## config.mk

```make
export PLATFORM = asap7
export DESIGN_NAME = param_commit_ctrl_flat
export DESIGN_NICKNAME = d
export VERILOG_FILES = /design/src/rtl/param_commit_pkg.sv /design/src/rtl/param_commit_ctrl_if.sv /design/src/rtl/param_fifo.sv /design/src/rtl/param_commit_ctrl.sv /design/src/flat_wrapper.sv
export SDC_FILE = /design/constraint.sdc
export NUM_CORES = 1
export LEC_CHECK = 0
export ABC_AREA = 1
export BUFFER_PORTS_ARGS = -buffer_cell BUFx2_ASAP7_75t_R
export CAP_MARGIN = 20
export CORE_MARGIN = 2.5
export CORE_UTILIZATION = 48
export CORNER = TC
export CTS_CLUSTER_SIZE = 16
export DETAILED_ROUTE_END_ITERATION = 10
export PLACE_DENSITY_LB_ADDON = 0.05
export SKIP_LAST_GASP = 1
export SYNTH_ARGS = -nofsm -noshare
export SYNTH_HDL_FRONTEND = slang
export SYNTH_SLANG_ARGS = --single-unit
```

## constraint.sdc

```tcl
# times in ps, capacitances in fF
create_clock -name clk -period 365 [get_ports clk]
set_input_delay 109.5 -clock clk [delete_from_list [all_inputs] [get_ports clk]]
set_output_delay 109.5 -clock clk [all_outputs]
set_load 1 [all_outputs]
```

## src/rtl/param_commit_pkg.sv

```systemverilog
// param_commit_pkg: shared widths, FSM encoding and default parameter bank
package param_commit_pkg;
    localparam int PARAM_W = 32;
    localparam int ADDR_W = 8;
    localparam logic [1:0] S_IDLE = 2'd0;
    localparam logic [1:0] S_DRAIN = 2'd1;
    localparam logic [1:0] S_COMMIT = 2'd2;
    // lce, gamma_dyn, gamma_sta, BDAMP_1, BDAMP_2, BDAMP_chain, clk_divider, spare (entry 0 in LSBs)
    localparam logic [8*PARAM_W-1:0] DEFAULT_RESET_VALS = {
        32'h0000_0000, 32'h0000_0000, 32'h3C58_44D0, 32'h3D14_4674,
        32'h3E71_4120, 32'h42A0_0000, 32'h42A0_0000, 32'h3F8C_CCCD
    };
endpackage

```

## src/rtl/param_commit_ctrl_if.sv

```systemverilog
// param_commit_ctrl_if: host-side parameter write strobe bus
interface param_commit_ctrl_if;
    import param_commit_pkg::*;
    logic wr_stb;
    logic [ADDR_W-1:0] wr_addr;
    logic [PARAM_W-1:0] wr_data;
    modport master(output wr_stb, output wr_addr, output wr_data);
    modport slave(input wr_stb, input wr_addr, input wr_data);
endinterface

```

## src/rtl/param_fifo.sv

```systemverilog
// param_fifo: synchronous write queue with full/empty/level status
module param_fifo
    import param_commit_pkg::*;
#(
    parameter int W = ADDR_W + PARAM_W,
    parameter int DEPTH = 4,
    localparam int AW = $clog2(DEPTH)
) (
    input  logic         clk,
    input  logic         reset_n,
    input  logic         push,
    input  logic         pop,
    input  logic [W-1:0] wdata,
    output logic [W-1:0] rdata,
    output logic         full,
    output logic         empty,
    output logic [AW:0]  level
);
    logic [W-1:0] mem_q [DEPTH];
    logic [W-1:0] mem_d [DEPTH];
    logic [AW-1:0] wptr_q, wptr_d, rptr_q, rptr_d;
    logic [AW:0] level_q, level_d;
    logic do_push, do_pop;

    always_comb begin
        full = level_q == (AW+1)'(DEPTH);
        empty = level_q == '0;
        do_push = push && !full;
        do_pop = pop && !empty;
        mem_d = mem_q;
        if (do_push) mem_d[wptr_q] = wdata;
        wptr_d = wptr_q + AW'(do_push);
        rptr_d = rptr_q + AW'(do_pop);
        level_d = level_q + (AW+1)'(do_push) - (AW+1)'(do_pop);
        rdata = mem_q[rptr_q];
        level = level_q;
    end

    always_ff @(posedge clk or negedge reset_n) begin
        if (!reset_n) begin
            for (int i = 0; i < DEPTH; i++) mem_q[i] <= '0;
            wptr_q <= '0;
            rptr_q <= '0;
            level_q <= '0;
        end else begin
            mem_q <= mem_d;
            wptr_q <= wptr_d;
            rptr_q <= rptr_d;
            level_q <= level_d;
        end
    end
endmodule

```

## src/rtl/param_commit_ctrl.sv

```systemverilog
// param_commit_ctrl: queues host parameter writes and commits them atomically on sim_tick
module param_commit_ctrl
    import param_commit_pkg::*;
#(
    parameter int NPARAM = 8,
    parameter int FIFO_DEPTH = 4,
    parameter logic [NPARAM*PARAM_W-1:0] RESET_VALS = '0,
    localparam int LW = $clog2(FIFO_DEPTH) + 1
) (
    input  logic                       clk,
    input  logic                       reset_n,
    param_commit_ctrl_if.slave         wr,
    input  logic                       sim_tick,
    input  logic                       clr_err,
    output logic [NPARAM*PARAM_W-1:0]  params_out,
    output logic                       commit,
    output logic                       busy,
    output logic [LW-1:0]              fifo_level,
    output logic                       err_overflow,
    output logic                       err_badaddr,
    output logic                       err_tickmiss
);
    logic [ADDR_W+PARAM_W-1:0] rd_ent;
    logic [ADDR_W-1:0] rd_addr;
    logic [PARAM_W-1:0] rd_data;
    logic full, empty, pop, addr_ok;
    logic [1:0] state_q, state_d;
    logic [LW-1:0] n_drain_q, n_drain_d;
    logic [PARAM_W-1:0] shadow_q [NPARAM];
    logic [PARAM_W-1:0] shadow_d [NPARAM];
    logic [PARAM_W-1:0] live_q [NPARAM];
    logic [PARAM_W-1:0] live_d [NPARAM];
    logic commit_q, commit_d, ovf_q, ovf_d, bad_q, bad_d, miss_q, miss_d;

    param_fifo #(.W(ADDR_W + PARAM_W), .DEPTH(FIFO_DEPTH)) u_fifo (
        .clk(clk),
        .reset_n(reset_n),
        .push(wr.wr_stb),
        .pop(pop),
        .wdata({wr.wr_addr, wr.wr_data}),
        .rdata(rd_ent),
        .full(full),
        .empty(empty),
        .level(fifo_level)
    );

    always_comb begin
        rd_addr = rd_ent[PARAM_W +: ADDR_W];
        rd_data = rd_ent[PARAM_W-1:0];
        pop = (state_q == S_DRAIN) && !empty;
        addr_ok = {1'b0, rd_addr} < (ADDR_W+1)'(NPARAM);
        // occupancy is snapshotted at the tick so later pushes wait for the next tick
        state_d = (state_q == S_IDLE) ? (sim_tick ? ((fifo_level != '0) ? S_DRAIN : S_COMMIT) : S_IDLE) :
                  (state_q == S_DRAIN) ? ((n_drain_q == LW'(1)) ? S_COMMIT : S_DRAIN) : S_IDLE;
        n_drain_d = (state_q == S_IDLE && sim_tick) ? fifo_level :
                    (state_q == S_DRAIN) ? n_drain_q - LW'(1) : n_drain_q;
        shadow_d = shadow_q;
        for (int i = 0; i < NPARAM; i++)
            if (pop && rd_addr == ADDR_W'(i)) shadow_d[i] = rd_data;
        live_d = live_q;
        if (state_q == S_COMMIT) live_d = shadow_q;
        commit_d = state_q == S_COMMIT;
        ovf_d = (wr.wr_stb && full) || (ovf_q && !clr_err);
        bad_d = (pop && !addr_ok) || (bad_q && !clr_err);
        miss_d = (sim_tick && state_q != S_IDLE) || (miss_q && !clr_err);
    end

    always_ff @(posedge clk or negedge reset_n) begin
        if (!reset_n) begin
            for (int i = 0; i < NPARAM; i++) begin
                shadow_q[i] <= RESET_VALS[i*PARAM_W +: PARAM_W];
                live_q[i] <= RESET_VALS[i*PARAM_W +: PARAM_W];
            end
            state_q <= S_IDLE;
            n_drain_q <= '0;
            commit_q <= 1'b0;
            ovf_q <= 1'b0;
            bad_q <= 1'b0;
            miss_q <= 1'b0;
        end else begin
            shadow_q <= shadow_d;
            live_q <= live_d;
            state_q <= state_d;
            n_drain_q <= n_drain_d;
            commit_q <= commit_d;
            ovf_q <= ovf_d;
            bad_q <= bad_d;
            miss_q <= miss_d;
        end
    end

    for (genvar i = 0; i < NPARAM; i++) begin : g_out
        assign params_out[i*PARAM_W +: PARAM_W] = live_q[i];
    end

    assign commit = commit_q;
    assign busy = state_q != S_IDLE;
    assign err_overflow = ovf_q;
    assign err_badaddr = bad_q;
    assign err_tickmiss = miss_q;
endmodule
```

## src/flat_wrapper.sv

```systemverilog
// flat-port wrapper written by rule: the top's interface ports become plain ports
module param_commit_ctrl_flat import param_commit_pkg::*;
#(
    parameter int NPARAM = 8,
    parameter int FIFO_DEPTH = 4,
    parameter logic [NPARAM*PARAM_W-1:0] RESET_VALS = '0,
    localparam int LW = $clog2(FIFO_DEPTH) + 1
)
  (clk, reset_n, sim_tick, clr_err, params_out, commit, busy, fifo_level, err_overflow, err_badaddr, err_tickmiss, wr_wr_stb, wr_wr_addr, wr_wr_data);
  param_commit_ctrl_if wr_i ();
  input  logic clk;
  input  logic reset_n;
  input  logic sim_tick;
  input  logic clr_err;
  output logic [NPARAM*PARAM_W-1:0] params_out;
  output logic commit;
  output logic busy;
  output logic [LW-1:0] fifo_level;
  output logic err_overflow;
  output logic err_badaddr;
  output logic err_tickmiss;
  input wire logic [$bits(wr_i.wr_stb)-1:0] wr_wr_stb;
  input wire logic [$bits(wr_i.wr_addr)-1:0] wr_wr_addr;
  input wire logic [$bits(wr_i.wr_data)-1:0] wr_wr_data;
  assign wr_i.wr_stb = wr_wr_stb;
  assign wr_i.wr_addr = wr_wr_addr;
  assign wr_i.wr_data = wr_wr_data;
  param_commit_ctrl #(.NPARAM(NPARAM), .FIFO_DEPTH(FIFO_DEPTH), .RESET_VALS(RESET_VALS)) u_core (.clk(clk), .reset_n(reset_n), .wr(wr_i), .sim_tick(sim_tick), .clr_err(clr_err), .params_out(params_out), .commit(commit), .busy(busy), .fifo_level(fifo_level), .err_overflow(err_overflow), .err_badaddr(err_badaddr), .err_tickmiss(err_tickmiss));
endmodule
```

## asap7_excerpts/config.mk

```make
# Some lines of asap7/config.mk
# A value set with ?= is a default, which the design's own settings replace.
export DONT_USE_CELLS          = *x1p*_ASAP7* *xp*_ASAP7*
export DONT_USE_CELLS          += SDF* ICG*
export IO_PLACER_H             ?= M4
export IO_PLACER_V             ?= M5
export PLACE_DENSITY ?= 0.60
export MIN_ROUTING_LAYER       ?= M2
export MIN_CLK_ROUTING_LAYER   ?= M4
export MAX_ROUTING_LAYER       ?= M7
```

## asap7_excerpts/tech.lef

```lef
# Some lines of asap7/lef/asap7_tech_1x_201209.lef
LAYER M2
  TYPE ROUTING ;
  DIRECTION HORIZONTAL ;
  WIDTH 0.018 ;
  PITCH 0.045 0.036 ;
END M2
LAYER M3
  TYPE ROUTING ;
  DIRECTION VERTICAL ;
  PITCH 0.036 ;
  WIDTH 0.018 ;
END M3
LAYER M4
  TYPE ROUTING ;
  DIRECTION HORIZONTAL ;
  PITCH 0.048 ;
  WIDTH 0.024 ;
END M4
LAYER M5
  TYPE ROUTING ;
  DIRECTION VERTICAL ;
  PITCH 0.048 ;
  WIDTH 0.024 ;
END M5
LAYER M6
  TYPE ROUTING ;
  DIRECTION HORIZONTAL ;
  PITCH 0.064 ;
  WIDTH 0.032 ;
END M6
LAYER M7
  TYPE ROUTING ;
  DIRECTION VERTICAL ;
  PITCH 0.064 ;
  WIDTH 0.032 ;
  TYPE ROUTING ;
  DIRECTION VERTICAL ;
END M7
# Some lines of asap7/lef/asap7sc7p5t_28_R_1x_220121a.lef
SITE asap7sc7p5t
  CLASS CORE ;
  SIZE 0.054 BY 0.270 ;
END asap7sc7p5t
```

## asap7_excerpts/setRC.tcl

```tcl
# Some lines of asap7/setRC.tcl
# Resistance in kohm and capacitance in fF, per um of wire. Final timing uses extracted values instead.
set_layer_rc -layer M2 -resistance 4.62311E-02 -capacitance 1.84542E-01
set_layer_rc -layer M3 -resistance 3.63251E-02 -capacitance 1.53955E-01
set_layer_rc -layer M4 -resistance 2.03083E-02 -capacitance 1.89434E-01
set_layer_rc -layer M5 -resistance 1.93005E-02 -capacitance 1.71593E-01
set_layer_rc -layer M6 -resistance 1.18619E-02 -capacitance 1.76146E-01
set_layer_rc -layer M7 -resistance 1.25311E-02 -capacitance 1.47030E-01
set_wire_rc -signal -resistance 3.23151E-02 -capacitance 1.73323E-01
set_wire_rc -clock -resistance 5.13971E-02 -capacitance 1.44549E-01
```

## asap7_excerpts/cells.lib

```liberty
/* An excerpt, not the whole library; the values are those that the flow read. Cells: for some kinds
   of gate, the type with the most total area after synthesis. Some cells of the worst setup path
   after synthesis are included. Delay tables are given for some arcs of that path, cut to the rows
   and columns near its slews and loads. Where several tables fit an arc's edges, the slowest sets
   its delay; tables that set no delay on this path are left out. The other tables are samples, cut
   to their first index points. All files have the units and conditions of the first. Other cells,
   attributes and tables are omitted. */
/* asap7/lib/NLDM/asap7sc7p5t_AO_RVT_TT_nldm_211120.lib.gz */
library (asap7sc7p5t_AO_RVT_TT_nldm_211120) {
  delay_model : table_lookup;
  capacitive_load_unit (1,ff);
  leakage_power_unit : "1pW";
  time_unit : "1ps";
  voltage_unit : "1V";
  input_threshold_pct_fall : 50;
  input_threshold_pct_rise : 50;
  nom_temperature : 25;
  nom_voltage : 0.7;
  output_threshold_pct_fall : 50;
  output_threshold_pct_rise : 50;
  slew_lower_threshold_pct_fall : 10;
  slew_lower_threshold_pct_rise : 10;
  slew_upper_threshold_pct_fall : 90;
  slew_upper_threshold_pct_rise : 90;
  operating_conditions (PVT_0P7V_25C) {
    process : 1;
    temperature : 25;
    voltage : 0.7;
  }
  cell (AO21x1_ASAP7_75t_R) {
    area : 0.08748;
    leakage_power () {
      value : 121.333;
    }
    pin (Y) {
      direction : output;
      function : "(A1 * A2) + (B)";
    }
    pin (A1) {
      direction : input;
      capacitance : 0.556025;
      rise_capacitance : 0.556025;
      fall_capacitance : 0.547479;
    }
    pin (A2) {
      direction : input;
      capacitance : 0.57002;
      rise_capacitance : 0.57002;
      fall_capacitance : 0.56961;
    }
    pin (B) {
      direction : input;
      capacitance : 0.570737;
      rise_capacitance : 0.56451;
      fall_capacitance : 0.570737;
    }
  }
}
/* asap7/lib/NLDM/asap7sc7p5t_INVBUF_RVT_TT_nldm_220122.lib.gz */
library (asap7sc7p5t_INVBUF_RVT_TT_nldm_211120) {
  lu_table_template (delay_template_7x7_x1) {
    variable_1 : input_net_transition;
    variable_2 : total_output_net_capacitance;
  }
  cell (BUFx3_ASAP7_75t_R) {
    area : 0.08748;
    pin (Y) {
      direction : output;
      function : "A";
      timing () {
        related_pin : "A";
        timing_sense : positive_unate;
        timing_type : combinational;
        cell_fall (delay_template_7x7_x1) {
          index_1 ("10, 20");
          index_2 ("5.76, 11.52, 23.04");
          values ( \
            "24.3236, 30.9962, 43.6936", \
            "27.9728, 34.4761, 47.1618" \
          );
        }
      }
    }
    pin (A) {
      direction : input;
      capacitance : 0.62959;
      rise_capacitance : 0.62959;
      fall_capacitance : 0.629566;
    }
  }
  cell (INVx2_ASAP7_75t_R) {
    area : 0.05832;
    pin (Y) {
      direction : output;
      function : "!A";
      timing () {
        related_pin : "A";
        timing_sense : negative_unate;
        timing_type : combinational;
        cell_fall (delay_template_7x7_x1) {
          index_1 ("40, 80");
          index_2 ("1.44, 2.88");
          values ( \
            "12.5998, 17.2747", \
            "16.4394, 22.9061" \
          );
        }
      }
    }
    pin (A) {
      direction : input;
      capacitance : 1.19281;
      rise_capacitance : 1.19281;
      fall_capacitance : 1.19161;
    }
  }
}
/* asap7/lib/NLDM/asap7sc7p5t_OA_RVT_TT_nldm_211120.lib.gz */
library (asap7sc7p5t_OA_RVT_TT_nldm_211120) {
  lu_table_template (delay_template_7x7_x1) {
    variable_1 : input_net_transition;
    variable_2 : total_output_net_capacitance;
  }
  cell (OAI22x1_ASAP7_75t_R) {
    area : 0.1458;
    pin (Y) {
      direction : output;
      function : "(!A1 * !A2) + (!B1 * !B2)";
      timing () {
        related_pin : "B1";
        timing_sense : negative_unate;
        timing_type : combinational;
        when : "(A1 * A2 * !B2)";
        cell_rise (delay_template_7x7_x1) {
          index_1 ("5, 10, 20");
          index_2 ("5.76, 11.52");
          values ( \
            "31.7974, 54.1219", \
            "33.1611, 55.5217", \
            "35.9012, 58.2005" \
          );
        }
      }
    }
    pin (A1) {
      direction : input;
      capacitance : 1.07027;
      rise_capacitance : 1.05422;
      fall_capacitance : 1.07027;
    }
    pin (A2) {
      direction : input;
      capacitance : 1.2082;
      rise_capacitance : 1.2082;
      fall_capacitance : 1.20629;
    }
    pin (B1) {
      direction : input;
      capacitance : 0.978748;
      rise_capacitance : 0.977069;
      fall_capacitance : 0.978748;
    }
    pin (B2) {
      direction : input;
      capacitance : 1.12179;
      rise_capacitance : 1.12179;
      fall_capacitance : 1.1063;
    }
  }
}
/* asap7/lib/NLDM/asap7sc7p5t_SEQ_RVT_TT_nldm_220123.lib */
library (asap7sc7p5t_SEQ_RVT_TT_nldm_220123) {
  lu_table_template (delay_template_7x7) {
    variable_1 : input_net_transition;
    variable_2 : total_output_net_capacitance;
  }
  power_lut_template (passive_power_template_7x1) {
    variable_1 : input_transition_time;
  }
  cell (DFFASRHQNx1_ASAP7_75t_R) {
    area : 0.37908;
    leakage_power () {
      value : 288.555;
    }
    pin (QN) {
      direction : output;
      function : "IQN";
      timing () {
        related_pin : "CLK";
        timing_sense : non_unate;
        timing_type : rising_edge;
        cell_rise (delay_template_7x7) {
          index_1 ("5, 10, 20");
          index_2 ("1.44, 2.88, 5.76");
          values ( \
            "56.4726, 65.0016, 79.1087", \
            "58.1956, 66.7304, 80.8384", \
            "61.5683, 70.0939, 84.197" \
          );
        }
      }
    }
    pin (CLK) {
      direction : input;
      capacitance : 0.462899;
      rise_capacitance : 0.462899;
      fall_capacitance : 0.461096;
      internal_power () {
        when : "(!D * !RESETN * !SETN * !QN)";
        rise_power (passive_power_template_7x1) {
          index_1 ("5, 10, 20");
          values ( \
            "0.267014, 0.264108, 0.259228" \
          );
        }
      }
    }
    pin (D) {
      direction : input;
      capacitance : 0.561679;
      rise_capacitance : 0.561679;
      fall_capacitance : 0.558755;
    }
    pin (RESETN) {
      direction : input;
      capacitance : 0.73979;
      rise_capacitance : 0.73979;
      fall_capacitance : 0.737324;
    }
    pin (SETN) {
      direction : input;
      capacitance : 1.07945;
      rise_capacitance : 1.07724;
      fall_capacitance : 1.07945;
    }
    ff (IQN,IQNN) {
      clear : "!SETN";
      clocked_on : "CLK";
      next_state : "!D";
      preset : "!RESETN";
    }
  }
}
/* asap7/lib/NLDM/asap7sc7p5t_SIMPLE_RVT_TT_nldm_211120.lib.gz */
library (asap7sc7p5t_SIMPLE_RVT_TT_nldm_211120) {
  lu_table_template (delay_template_7x7_x1) {
    variable_1 : input_net_transition;
    variable_2 : total_output_net_capacitance;
  }
  power_lut_template (power_template_7x7_x1) {
    variable_1 : input_transition_time;
    variable_2 : total_output_net_capacitance;
  }
  cell (NOR2x1_ASAP7_75t_R) {
    area : 0.08748;
    leakage_power () {
      value : 82.0628;
    }
    pin (Y) {
      direction : output;
      function : "(!A * !B)";
      timing () {
        related_pin : "A";
        timing_sense : negative_unate;
        timing_type : combinational;
        cell_rise (delay_template_7x7_x1) {
          index_1 ("20, 40");
          index_2 ("0.72, 1.44");
          values ( \
            "13.4771, 16.6966", \
            "16.7342, 20.6124" \
          );
        }
      }
      internal_power () {
        related_pin : "B";
        rise_power (power_template_7x7_x1) {
          index_1 ("5, 10, 20");
          index_2 ("0.72, 1.44, 2.88");
          values ( \
            "0.228081, 0.232551, 0.235763", \
            "0.22085, 0.227728, 0.229636", \
            "0.215885, 0.21955, 0.223622" \
          );
        }
      }
    }
    pin (A) {
      direction : input;
      capacitance : 1.00136;
      rise_capacitance : 0.963743;
      fall_capacitance : 1.00136;
    }
    pin (B) {
      direction : input;
      capacitance : 1.01718;
      rise_capacitance : 1.01718;
      fall_capacitance : 1.01471;
    }
  }
}
```

The excerpt's cells in the synthesized netlist
- cells by type (cell ; number ; area (um^2)):
    DFFASRHQNx1 ; 688 ; 260.807
    NOR2x1 ; 662 ; 57.912
    AO21x1 ; 468 ; 40.941
    BUFx3 ; 6 ; 0.525
    OAI22x1 ; 2 ; 0.292
    INVx2 ; 1 ; 0.058
    other types (24) ; 1640 ; 145.552
    all cells ; 3467 ; 506.086

Slew, load and delay along the worst setup path after synthesis
OpenSTA, ideal clock, no wires.
- kind: register to register
- launch clock arrival: 0.0 ps
- arcs (cell ; arc ; edges ; input slew (ps) ; output load (fF) ; arc delay (ps)):
    DFFASRHQNx1 ; CLK -> QN ; rise -> rise ; 0.0 ; 3.29 ; 65.3
    INVx2 ; A -> Y ; rise -> fall ; 42.7 ; 1.71 ; 13.8
    BUFx3 ; A -> Y ; fall -> fall ; 15.1 ; 7.90 ; 28.6
    AO21x1 ; A2 -> Y ; fall -> fall ; 22.2 ; 0.98 ; 25.0
    OAI22x1 ; B1 -> Y ; fall -> rise ; 11.8 ; 9.86 ; 49.6
    INVx4 ; A -> Y ; rise -> fall ; 95.6 ; 7.44 ; 27.5
    NOR3x1 ; C -> Y ; fall -> rise ; 32.0 ; 11.06 ; 59.4
    BUFx6f ; A -> Y ; rise -> rise ; 104.1 ; 9.63 ; 39.9
    AOI21x1 ; A2 -> Y ; rise -> fall ; 20.9 ; 1.00 ; 12.0
    NOR2x1 ; A -> Y ; fall -> rise ; 20.1 ; 0.56 ; 12.8
- arrival: 333.7 ps
- data required time: 341.7 ps
- path slack: 8.0 ps

==> out/metrics.cfg <==
[outcome]
outcome = finished with violations
violations = negative setup slack

[detailed_routing]
vias_per_cell = 6.86
top_layer_used = M5
wl_m2_um = 4780
dr.pass1.iters = 4
drtAntennaViolNets = 0
drc_errors = 0
m4WireLength_um = 1360
detail_route.wl_per_cell_um = 2.58
routed_wirelength_um = 12300
first_iter_violations = 924
m3_length_um = 5850
vias = 32700

[die]
core_um2 = 1040
num_io_pins = 309
start_util = 0.486
dieArea_um2 = 1400
rows = 119
die_h_um = 37.5
fp.dieW_um = 37.5

[placement]
post_dp_cell_area_um2 = 568
hpwlAfterDp_um = 8580
gp_congestion = 0.553
placed_cells = 4683
portBuffers = 308
pre_cts_ws_ps = -5.10

[logic_synthesis]
ys_types = 30
ys_top_cells_by_count = DFFASRHQNx1, INVx1, NOR2x1
synthSimpleGateAreaFrac = 0.216
netlist_top_cells_area = DFFASRHQNx1, NOR2x1, NOR3x1, AO21x1, AOI21x1
netlist.area_leader.share = 0.515
synth-async-reset-ratio = 1.00
syn_area_per_cell_um2 = 0.146
synth_seq_area_share = 0.515
synth_comb_area_leader = simple AND/OR/NAND/NOR gates
syn_inst = 3467
syn-cell-area_um2 = 506
synth_top_area_cell = DFFASRHQNx1
yosysWarningCount = 1
ys_seq_elements = 688
synth_compound_area_frac = 0.162
synth_fa_ha_area_frac = 0.000403
yosysMostFrequentCell = DFFASRHQNx1
ys.flop_type = DFFASRHQNx1
synth_xor_area_frac = 0.00285

[critical_path]
worstSetupPathType = reg -> reg
r2r_setup_slack_ps = -4
worstReg2RegStart = u_core.u_fifo.rptr_q[0]
required_ps = 443
cp_top_family = simple AND/OR/NAND/NOR gates
cp.depth = 10
reg2reg_to = u_core.shadow_q[61]
cp_cell_sequence = BUFx10 -> NAND3x1 -> NOR2x1 -> NOR2x1 -> NOR2x2 -> BUFx3 -> NAND3x2 -> BUFx12f -> NOR3x2 -> NOR2x1
startpoint_type = flip-flop
critPathLaunch = u_core.u_fifo.rptr_q[0]
cp_common_cell = NOR2x1
worst-path-buf-inv = 3
cp_max_fo = 21
critPathArrivalTime_ps = 447
slowest_delay_ps = 75
crit_slowest_cell = DFFASRHQNx1
cp-end-kind = flip-flop
rr_worst_depth = 10

[sta]
post-route-period-util = 1.01
rsz0062_at_grt = true
worst_slew_pin_slew_ps = 243
hold_viol_final = 0
finClkSkew_ps = 10.2
setup_slack_ps = -3.60
slew_violations = 0
layout_min_cycle_time_ps = 369
hold_ws_ps = 12.1
fmax_mhz = 2710
max_slew_margin = 0.242
setup_viol = 12

[grt]
grt_pass1_vias = 27900
grt.overflow.total = 0
grt_max_degree = 90
grt_pass1_wl_um = 17900
grt_usage = 0.103

[layout]
num_antenna_cells = 0
fillers = 5756
design_area_um2 = 591
layout-drive-gt1-share = 0.157
fin_util = 0.568
area_growth_pct = 16.9
stdcell_count = 4770
fin_nets = 4517

[pwr]
switching_power_w = 0.00539
pwr-share-comb = 0.542
seq_power_share = 0.321
internal-power_w = 0.00678
clkPwrFrac = 0.137
p_leak_nw = 387
powerDensity_nw_per_um2 = 20600
vdd_ir_drop_max_mv = 8.33
switching_share = 0.443

[run]
cap_violations = 0

[clock_network]
cts_tree = done
cts_buffers = 48
cts_hold_buffers = 0
clock-sinks = 688
path_clk_slew_ps = 14
clk_latency_ps = 105
clock_path_buffers = 3
root_buffer = BUFx8
cts_max_level = 2

[min_path]
hp-class = in -> async

cells in the final DEF, fill, tap and decap left out, drive strengths merged:
cell type  instances
AOI21            258
AO21             468
AND3               3
NAND2             80
BUF              564
INV              674
XOR2               9
OAI22              2
AO32               6
AO22               1
TIEHI            688
DFFASRHQN        688
OA22               1
OA21              91
NAND3             10
OR3                1
AND2               1
FA                 1
NOR3             260
OAI21              3
NOR2             663
sequential cells by signal (all words and copies together), names as in the netlist:
signal / cells
u_core.commit: 1
u_core.err_badaddr: 1
u_core.err_overflow: 1
u_core.err_tickmiss: 1
u_core.n_drain_q: 3
u_core.params_out: 256
u_core.shadow_q: 256
u_core.state_q: 2
u_core.u_fifo.level: 3
u_core.u_fifo.mem_q: 160
u_core.u_fifo.rptr_q: 2
u_core.u_fifo.wptr_q: 2
power groups by stage:
stage | logic [W] | registers (W) | clock network [W]
CTS | 0.00642 | 0.00391 | 0.00168
global route | 0.00693 | 0.00396 | 0.00175
detailed placement | 0.00640 | 0.00395 | 0
floorplan | 0.00477 | 0.00389 | 0
finish | 0.00660 | 0.00391 | 0.00166
global placement | 0.00639 | 0.00395 | 0
area by class of cell:
cell class | instances | area [um^2] | share of cell area
flip-flops and latches | 688 | 261 | 0.441
well taps | 298 | 8.69 | 0.0147
repair buffers | 515 | 51.0 | 0.0862
clock buffers | 49 | 15.0 | 0.0253
multi-input cells | 1858 | 196 | 0.331
tie cells | 688 | 30.1 | 0.0509
inverters | 672 | 29.6 | 0.0500
clock inverters | 2 | 0.292 | 0.000493
cell families after synthesis:
family | after synthesis
and+or+nand+nor | 1018
buffers and inverters | 920
AOI/OAI and AO/OA | 830
DFF | 688
xor gates and xnor gates | 9
adders and majority gates | 1
other | 1
routing by layer:
metal | vias up | global-route usage
M7 | - | 0
M6 | 0 | 0
M5 | 0 | 0.0179
M4 | 256 | 0.0329
M3 | 1906 | 0.200
M2 | 18600 | 0.254
M1 | 11900 | -
worst max path at each step:
stage	end	slack [ps]
2_1_floorplan	u_core.shadow_q[226]	8
3_3_place_gp	u_core.shadow_q[65]	-3
3_5_place_dp	u_core.shadow_q[68]	-5
4_1_cts	u_core.shadow_q[93]	-0.5
5_1_grt	u_core.shadow_q[202]	-11
6_report	u_core.shadow_q[61]	-4
what timing repair did:
action | in CTS | in global routing
endpoints found under the setup margin | 38 | 238
setup buffers | 2 | 31
pin swaps | 1 | 7
cloned | 0 | 3
gates resized for setup | 3 | 49
per-stage QoR:
| stage | total power [W] | setup TNS (ps) |
|---|---|---|
| after floorplan | 0.00866 | 0 |
| after global placement | 0.0103 | -7.13 |
| after detailed placement | 0.0103 | -27.5 |
| after CTS | 0.0120 | -0.569 |
| after global routing | 0.0126 | -641 |
| final | 0.0122 | -18.8 |
No activity file was read; power rests on OpenSTA's default activity.
